`src/rtl/axis_tagger_pkg.sv`:
```
// Shared state encoding, header layout and header builder for the AXI-Stream packet tagger.
package axis_tagger_pkg;

   typedef enum logic [1:0] {
      IDLE = 2'd0,
      HDR  = 2'd1,
      BODY = 2'd2,
      DROP = 2'd3
   } tag_state_e;

   localparam logic [7:0] HDR_MAGIC_DEF = 8'hA5;
   localparam int         DATA_W        = 32;
   localparam int         SKID_W        = DATA_W + 1;

   localparam int MAGIC_MSB = 31;
   localparam int MAGIC_LSB = 24;
   localparam int SRC_BIT   = 23;
   localparam int SEQ_MSB   = 15;
   localparam int SEQ_LSB   = 0;

   // Bits [22:16] are reserved and always zero.
   function automatic logic [DATA_W-1:0] make_hdr(input logic [7:0]  magic,
                                                  input logic        src,
                                                  input logic [15:0] seq);
      logic [DATA_W-1:0] w;
      w                      = '0;
      w[MAGIC_MSB:MAGIC_LSB] = magic;
      w[SRC_BIT]             = src;
      w[SEQ_MSB:SEQ_LSB]     = seq;
      return w;
   endfunction

endpackage

```
`src/rtl/axis_skid_reg.sv`:
```
// Two-entry registered skid buffer: outputs and input ready come straight from flops,
// giving one cycle of latency and full throughput when the consumer never stalls.
module axis_skid_reg #(
   parameter int W = 33
) (
   input  logic         clk_i,
   input  logic         rst_ni,
   input  logic [W-1:0] in_data_i,
   input  logic         in_valid_i,
   output logic         in_ready_o,
   output logic [W-1:0] out_data_o,
   output logic         out_valid_o,
   input  logic         out_ready_i
);

   logic [W-1:0] out_data_q, out_data_d;
   logic         out_valid_q, out_valid_d;
   logic [W-1:0] skid_data_q, skid_data_d;
   logic         skid_valid_q, skid_valid_d;
   logic         in_take;
   logic         out_free;

   assign in_ready_o  = ~skid_valid_q;
   assign in_take     = in_valid_i & ~skid_valid_q;
   assign out_free    = ~out_valid_q | out_ready_i;
   assign out_data_o  = out_data_q;
   assign out_valid_o = out_valid_q;

   // The skid entry is only ever occupied while the output entry is stalled,
   // so an empty output slot always refills from the skid entry first.
   always_comb begin
      out_data_d   = out_data_q;
      out_valid_d  = out_valid_q;
      skid_data_d  = skid_data_q;
      skid_valid_d = skid_valid_q;
      if (out_free) begin
         if (skid_valid_q) begin
            out_data_d   = skid_data_q;
            out_valid_d  = 1'b1;
            skid_valid_d = 1'b0;
         end else begin
            out_valid_d = in_take;
            if (in_take) begin
               out_data_d = in_data_i;
            end
         end
      end else if (in_take) begin
         skid_data_d  = in_data_i;
         skid_valid_d = 1'b1;
      end
   end

   always_ff @(posedge clk_i) begin
      if (!rst_ni) begin
         out_data_q   <= '0;
         out_valid_q  <= 1'b0;
         skid_data_q  <= '0;
         skid_valid_q <= 1'b0;
      end else begin
         out_data_q   <= out_data_d;
         out_valid_q  <= out_valid_d;
         skid_data_q  <= skid_data_d;
         skid_valid_q <= skid_valid_d;
      end
   end

endmodule

```
`src/rtl/axis_pkt_tagger.sv`:
```
// Prepends a {magic, src, seq} header to each packet from the arbiter, caps body length
// with a forced tlast and discards the overflow; output is registered through a skid buffer.
//
//  state | meaning
//  ------+-----------------------------------------------------------------
//  IDLE  | waiting for a packet start; samples src and checks the a/b flags
//  HDR   | offering the header word to the output buffer
//  BODY  | forwarding body beats, counting down the remaining beat budget
//  DROP  | packet was truncated; swallowing beats up to the input tlast
module axis_pkt_tagger
   import axis_tagger_pkg::*;
#(
   parameter logic [7:0]  HDR_MAGIC = HDR_MAGIC_DEF,
   parameter int unsigned MAX_BEATS = 256,
   parameter int unsigned CNT_W     = 16
) (
   input  logic              axis_aclk,
   input  logic              axis_aresetn,
   input  logic [31:0]       s_axis_tdata,
   input  logic              s_axis_tvalid,
   output logic              s_axis_tready,
   input  logic              s_axis_tlast,
   input  logic              s_axis_a,
   input  logic              s_axis_b,
   output logic [31:0]       m_axis_tdata,
   output logic              m_axis_tvalid,
   input  logic              m_axis_tready,
   output logic              m_axis_tlast,
   output logic [CNT_W-1:0]  trunc_cnt,
   output logic              src_err
);

   tag_state_e        state_q, state_d;
   logic              src_q, src_d;
   logic              src_err_q, src_err_d;
   logic [CNT_W-1:0]  seq_a_q, seq_a_d;
   logic [CNT_W-1:0]  seq_b_q, seq_b_d;
   logic [CNT_W-1:0]  beats_left_q, beats_left_d;
   logic [CNT_W-1:0]  trunc_q, trunc_d;
   logic [CNT_W-1:0]  seq_cur;

   logic              s_ready;
   logic              push_valid;
   logic [SKID_W-1:0] push_data;
   logic              skid_in_ready;
   logic [SKID_W-1:0] skid_out_data;

   assign seq_cur = src_q ? seq_b_q : seq_a_q;

   always_comb begin
      state_d      = state_q;
      src_d        = src_q;
      src_err_d    = src_err_q;
      seq_a_d      = seq_a_q;
      seq_b_d      = seq_b_q;
      beats_left_d = beats_left_q;
      trunc_d      = trunc_q;
      s_ready      = 1'b0;
      push_valid   = 1'b0;
      push_data    = '0;

      unique case (state_q)
         IDLE: begin
            if (s_axis_tvalid) begin
               src_d = s_axis_b;
               if (s_axis_a == s_axis_b) begin
                  src_err_d = 1'b1;
               end
               state_d = HDR;
            end
         end

         HDR: begin
            push_valid = 1'b1;
            push_data  = {1'b0, make_hdr(HDR_MAGIC, src_q, 16'(seq_cur))};
            if (skid_in_ready) begin
               if (src_q) begin
                  seq_b_d = seq_b_q + CNT_W'(1);
               end else begin
                  seq_a_d = seq_a_q + CNT_W'(1);
               end
               beats_left_d = CNT_W'(MAX_BEATS - 1);
               state_d      = BODY;
            end
         end

         BODY: begin
            s_ready    = skid_in_ready;
            push_valid = s_axis_tvalid;
            // beats_left_q == 0 marks the last beat the budget allows.
            push_data  = {s_axis_tlast | (beats_left_q == '0), s_axis_tdata};
            if (s_axis_tvalid && skid_in_ready) begin
               if (s_axis_tlast) begin
                  state_d = IDLE;
               end else if (beats_left_q == '0) begin
                  if (trunc_q != '1) begin
                     trunc_d = trunc_q + CNT_W'(1);
                  end
                  state_d = DROP;
               end else begin
                  beats_left_d = beats_left_q - CNT_W'(1);
               end
            end
         end

         DROP: begin
            s_ready = 1'b1;
            if (s_axis_tvalid && s_axis_tlast) begin
               state_d = IDLE;
            end
         end

         default: state_d = IDLE;
      endcase
   end

   always_ff @(posedge axis_aclk) begin
      if (!axis_aresetn) begin
         state_q      <= IDLE;
         src_q        <= 1'b0;
         src_err_q    <= 1'b0;
         seq_a_q      <= '0;
         seq_b_q      <= '0;
         beats_left_q <= '0;
         trunc_q      <= '0;
      end else begin
         state_q      <= state_d;
         src_q        <= src_d;
         src_err_q    <= src_err_d;
         seq_a_q      <= seq_a_d;
         seq_b_q      <= seq_b_d;
         beats_left_q <= beats_left_d;
         trunc_q      <= trunc_d;
      end
   end

   axis_skid_reg #(
      .W (SKID_W)
   ) u_out_skid (
      .clk_i       (axis_aclk),
      .rst_ni      (axis_aresetn),
      .in_data_i   (push_data),
      .in_valid_i  (push_valid),
      .in_ready_o  (skid_in_ready),
      .out_data_o  (skid_out_data),
      .out_valid_o (m_axis_tvalid),
      .out_ready_i (m_axis_tready)
   );

   // Ready is held low for the whole reset cycle, even before the state flop clears.
   assign s_axis_tready = axis_aresetn & s_ready;
   assign m_axis_tdata  = skid_out_data[DATA_W-1:0];
   assign m_axis_tlast  = skid_out_data[DATA_W];
   assign trunc_cnt     = trunc_q;
   assign src_err       = src_err_q;

endmodule

```
`config.mk`:
```
export PLATFORM = asap7
export DESIGN_NAME = axis_pkt_tagger
export DESIGN_NICKNAME = d
export VERILOG_FILES = /design/src/rtl/axis_tagger_pkg.sv /design/src/rtl/axis_skid_reg.sv /design/src/rtl/axis_pkt_tagger.sv
export SDC_FILE = /design/constraint.sdc
export NUM_CORES = 1
export LEC_CHECK = 0
export BUFFER_PORTS_ARGS = -buffer_cell BUFx2_ASAP7_75t_R
export CAP_MARGIN = 5
export CELL_PAD_IN_SITES_DETAIL_PLACEMENT = 0
export CELL_PAD_IN_SITES_GLOBAL_PLACEMENT = 1
export CORE_ASPECT_RATIO = 0.9
export CORE_MARGIN = 0.5
export CORE_UTILIZATION = 45
export CORNER = WC
export DETAILED_ROUTE_END_ITERATION = 7
export PLACE_DENSITY = 0.91
export SYNTH_ARGS = -nofsm -noshare
export SYNTH_HDL_FRONTEND = slang
export SYNTH_SLANG_ARGS = --single-unit
```
`constraint.sdc`:
```
# times in ps, capacitances in fF
create_clock -name axis_aclk -period 550 [get_ports axis_aclk]
set_input_delay 82.5 -clock axis_aclk [delete_from_list [all_inputs] [get_ports axis_aclk]]
set_output_delay 82.5 -clock axis_aclk [all_outputs]
set_load 1 [all_outputs]
```
==> flow_summary.yaml, run 1 <==
route:
  wl_um: 1740
  num_vias: 6768
  drt_iter0_drc: 177
  dr.pass1.iters: 3
  wl_per_cell_um: 1.82
  drt-vias-per-instance: 7.10
  drc: 0
  ant_nets: 0
worst_setup_path:
  cp.required_ps: 666
  end_kind: "flip-flop"
  worstPathArrival_ps: 646
  critPathLaunchType: "flip-flop"
  path_class: "flip-flop to flip-flop"
  cp_max_fo: 74
clocking:
  cts_buffer_depth: 2
  clock-sinks: 136
  numCtsBuffers: 17
  cts_setup_buffers: 0
  cts_root_buf: "BUFx4"
  clk_pin_slew_ps: 25
  cts_tree: "done"
  clk_latency_ps: 125
  htree_levels: 4
sta:
  slew_headroom: 0.358
  drv_slew: 0
  fin_setup_tns_ps: 0
  setup_violations: 0
  post-route-period-util: 0.963
  fmax_mhz: 1890
  min_period_ps: 530
  tightestPinTransition_ps: 206
  hold_viol: 0
  final.setup_skew_ps: 8.88
  rsz0062_at_grt: "false"
pwr:
  power_density_nw_per_um2: 5870
  p_leak_nw: 1450
  ir_drop_mv: 2.97
final_layout:
  layout_common_cells: "DFFHQNx1 (135), NAND2x1 (116), BUFx2 (114)"
  layout-drive-gt1-share: 0.346
  utilization: 0.500
  antennaDiodeCount: 0
  layout_commonest_cell: "DFFHQNx1"
  area_growth_pct: 9.36
  final_nets: 875
yosys:
  async_reset_ff_frac: 0
  yosysUniqueCellTypes: 31
  synth_area_per_cell_um2: 0.124
  yosysWarnings: 1
  ys_seq_area_frac: 0.392
  syn_inst: 816
  synth.ff_latch_count: 136
  synth_area_um2: 101
  syn-num-nets: 855
  synth-main-ff-cell: "DFFHQNx1"
floorplanning:
  std_cell_rows: 52
  die_x_um: 16.8
  initial_core_util: 0.457
  coreArea_um2: 221
  die_h_um: 15.2
  io_pins: 91
  fp.dieArea_um2: 256
global_routing:
  grt_pass1_vias: 6088
  grt_pass1_wl_um: 2850
  grtUsageTotal: 0.0850
  grt-ovfl-total: 0
  grt_max_degree: 75
placed_design:
  io_buffers: 90
  dp_hpwl_um: 1190
  gp_congestion: 0.514
worst_hold_path:
  min-delay-path-class: "input port to flip-flop"
outcome:
  status: "complete, no violations"
job:
  cap_violations: 0
==> layout make-up <==
class / count / area (um2)
fillers: 1130 / 111
multi-input cells: 500 / 50.1
flip-flops and latches: 136 / 39.7
repair buffers: 120 / 8.98
clock buffers: 23 / 4.94
well taps: 104 / 3.03
inverters: 61 / 2.70
clock inverters: 9 / 1.28
==> cells by family (layout without fill, tap and decap cells) <==
logic type             count (synthesis)  count (layout)  share of synthesized area
AO/OA/AOI/OAI                        177             177                      0.191
XOR/XNOR                              22              22                     0.0350
buffers and inverters                180             213                      0.114
flip-flops                           136             136                      0.392
AND/OR/NAND/NOR                      301             301                      0.269
==> sequential cells by signal (all words and copies together) (netlist names) <==
name and flops:
beats_left_q 16, seq_a_q 16, seq_b_q 16, src_err 1, src_q 1, state_q 2, trunc_cnt 16, u_out_skid.out_data_o 33
u_out_skid.out_valid_o 1, u_out_skid.skid_data_q 33, u_out_skid.skid_valid_q 1
==> per-stage QoR <==
step	hold WS, ps	power [mW]	setup WS, ps	std cells	cell area [um2]
floorplan	87.4	0.389	33.5	816	101
global placement	92.2	0.402	24.6	920	104
detailed placement	92.0	0.402	23.3	920	104
CTS	1.78	0.652	18.0	952	111
global route	3.23	0.668	2.53	953	111
finish	8.82	0.650	20.1	953	111
==> synth_stat cells, drive strengths merged (16+ instances only) <==
library cell / instances / area (um2)
DFFHQN: 136 / 39.7
BUF: 119 / 8.81
NAND2: 116 / 10.1
OA211: 69 / 8.05
INV: 61 / 2.70
AND3: 56 / 4.91
NOR2: 44 / 3.91
AO21: 43 / 3.76
AND2: 19 / 1.66
OAI21: 19 / 2.22
OA21: 17 / 1.74
OR3: 17 / 1.49
AO32: 16 / 1.87
OR4: 16 / 1.63
==> critical path: stages, from the launching register on <==
cell	delay, ps
DFFHQNx3	93
BUFx5	108
AND4x1	83
NAND3x1	50
OR4x1	99
OR3x1	54
AND3x1	27
==> final timing paths <==
kind                                              start                 endpoint  slack [ps]  depth (start not counted)
worst max-delay path            u_out_skid.skid_valid_q            trunc_cnt[13]          20                          6
worst min-delay path                       axis_aresetn  u_out_skid.skid_valid_q           9                          2
worst min register to register         beats_left_q[15]         beats_left_q[15]          92                          2
worst max register to register  u_out_skid.skid_valid_q            trunc_cnt[13]          20                          6
==> routing by layer <==
metal,GRT usage,wire length (um)
M2,0.218,760
M3,0.150,775
M4,0.0268,153
M5,0.0237,48
M6,0,0
M7,0,0
==> power breakdown <==
group          leakage, nW  total [mW]  switching, mW  internal, mW
registers              353       0.273         0.0134         0.260
clock network          117       0.255         0.0994         0.156
logic                  977       0.122         0.0581        0.0626
==> what timing repair did <==
action | in CTS | in global routing
hold buffers | 0 | 1
hold endpoints to repair | 0 | 1
resized for setup | 0 | 0
(Power assumes the default switching activity.)
==> run 2, diff against run 1 <==
--- a/config.mk
+++ b/config.mk
@@ -11,10 +11,10 @@
 export CELL_PAD_IN_SITES_GLOBAL_PLACEMENT = 1
 export CORE_ASPECT_RATIO = 0.9
 export CORE_MARGIN = 0.5
-export CORE_UTILIZATION = 45
+export CORE_UTILIZATION = 46
 export CORNER = WC
 export DETAILED_ROUTE_END_ITERATION = 7
-export PLACE_DENSITY = 0.91
+export PLACE_DENSITY = 0.92
 export SYNTH_ARGS = -nofsm -noshare
 export SYNTH_HDL_FRONTEND = slang
 export SYNTH_SLANG_ARGS = --single-unit
==> run 2 against run 1 <==
- clock power increased by 4%
- setup slack gained 4.6 ps
- clock skew fell by 0.19 ps
- via count grew 0.19%
- utilization increased by 1.5 points
- largest power group unchanged
==> flow_summary.yaml, run 2 (synthesis gave the netlist of run 1 again) <==
sta:
  whs_ps: 13.4
  final.setup_skew_ps: 8.69
  drv_slew: 0
  rsz0062_at_grt: "false"
  post-route-period-util: 0.955
  fin_setup_tns_ps: 0
  tightestPinTransition_ps: 234
  min_period_ps: 525
  slew_headroom: 0.270
  hold_viol: 0
  setup_violations: 0
  fmax_mhz: 1900
clocking:
  cts_buffer_depth: 2
  cts_setup_buffers: 0
  clk_latency_ps: 124
  cts_tree: "done"
  postCtsHoldBufs: 0
  cts.repair.resized: 0
  htree_levels: 4
  numCtsBuffers: 17
  clk_pin_slew_ps: 22
  cts_root_buf: "BUFx4"
  clock-sinks: 136
route:
  wl_per_cell_um: 1.83
  drc: 0
  wl_um: 1730
  num_vias: 6781
  drt-vias-per-instance: 7.17
  drt_iter0_drc: 133
  dr.pass1.iters: 3
  ant_nets: 0
final_layout:
  layout_common_cells: "DFFHQNx1 (135), NAND2x1 (116), BUFx2 (110)"
  area_growth_pct: 9.00
  layout_commonest_cell: "DFFHQNx1"
  antennaDiodeCount: 0
  layout-drive-gt1-share: 0.342
  final_nets: 870
  fillers: 1110
placed_design:
  gp_congestion: 0.522
  dp_hpwl_um: 1190
  io_buffers: 90
worst_setup_path:
  cp.required_ps: 468
  r2r_cells: 7
  slowest_delay_ps: 116
  cp_max_fo: 71
  end_kind: "primary output"
  worstPathArrival_ps: 443
  path_cells: "BUFx5, OA211x2, BUFx2"
  critPathLaunchType: "flip-flop"
  path_class: "flip-flop to primary output"
  slowest_stage: "DFFHQNx3"
worst_hold_path:
  holdPathStages: 3
  min-delay-path-class: "input port to flip-flop"
floorplanning:
  fp.dieArea_um2: 251
  io_pins: 91
  initial_core_util: 0.473
  std_cell_rows: 51
  coreArea_um2: 214
  die_x_um: 16.6
  die_h_um: 15.1
global_routing:
  grt-ovfl-total: 0
  grt_pass1_wl_um: 2800
  grt_max_degree: 72
  grtUsageTotal: 0.0846
  grt_pass1_vias: 6142
outcome:
  status: "complete, no violations"
pwr:
  power_density_nw_per_um2: 5960
  p_leak_nw: 1450
  ir_drop_mv: 3.07
job:
  cap_violations: 0
## run 2: worst max-delay path, delay by kind of cell (launching register included)
| family | cells | cell delay [ps] |
|---|---|---|
| buffers and inverters | 2 | 119 |
| DFF | 1 | 116 |
| AOI/OAI and AO/OA | 1 | 76 |
## run 2: power by group
| group | total (mW) | internal, mW | leakage, nW | switching, mW |
|---|---|---|---|---|
| clock | 0.264 | 0.165 | 124 | 0.0987 |
| combinational | 0.121 | 0.0622 | 971 | 0.0574 |
| sequential | 0.274 | 0.260 | 353 | 0.0141 |
| total | 0.658 | 0.487 | 1450 | 0.170 |
## run 2: layout make-up
type / instances / area, um2 / area share
inverter: 61 / 2.70 / 0.0244
sequential: 136 / 39.7 / 0.360
multi-input combinational: 500 / 50.1 / 0.454
clock inverter: 8 / 1.04 / 0.00938
tap: 102 / 2.97 / 0.0269
clock buffer: 24 / 5.23 / 0.0474
timing repair buffer: 115 / 8.63 / 0.0782
## run 2: final timing paths
path / start / endpoint / slack, ps
max: u_out_skid.skid_valid_q / s_axis_tready / 25
min: m_axis_tready / u_out_skid.skid_valid_q / 13
max reg2reg: state_q[0] / u_out_skid.skid_data_q[4] / 35
min reg2reg: trunc_cnt[14] / trunc_cnt[14] / 94
## run 2: layer usage
layer | track usage | share of wire | wire [um] | up-vias
M7 | 0 | 0 | 0 | -
M5 | 0.0255 | 0.030 | 51 | 0
M4 | 0.0276 | 0.090 | 155 | 61
M1 | - | - | - | 2755
M2 | 0.205 | 0.42 | 730 | 3601
M6 | 0 | 0 | 0 | 0
M3 | 0.156 | 0.46 | 791 | 364
## run 2: stage by stage
stage | util | worst slack, ps | cell area (um2) | instances | power (mW)
after floorplan | - | 33.5 | 101 | 816 | 0.389
after global placement | 0.486 | 53.6 | 104 | 914 | 0.401
after detailed placement | 0.486 | 49.6 | 104 | 914 | 0.402
after CTS | 0.515 | 8.92 | 110 | 946 | 0.660
after global routing | 0.515 | 2.23 | 110 | 946 | 0.676
final | 0.515 | 24.8 | 110 | 946 | 0.658
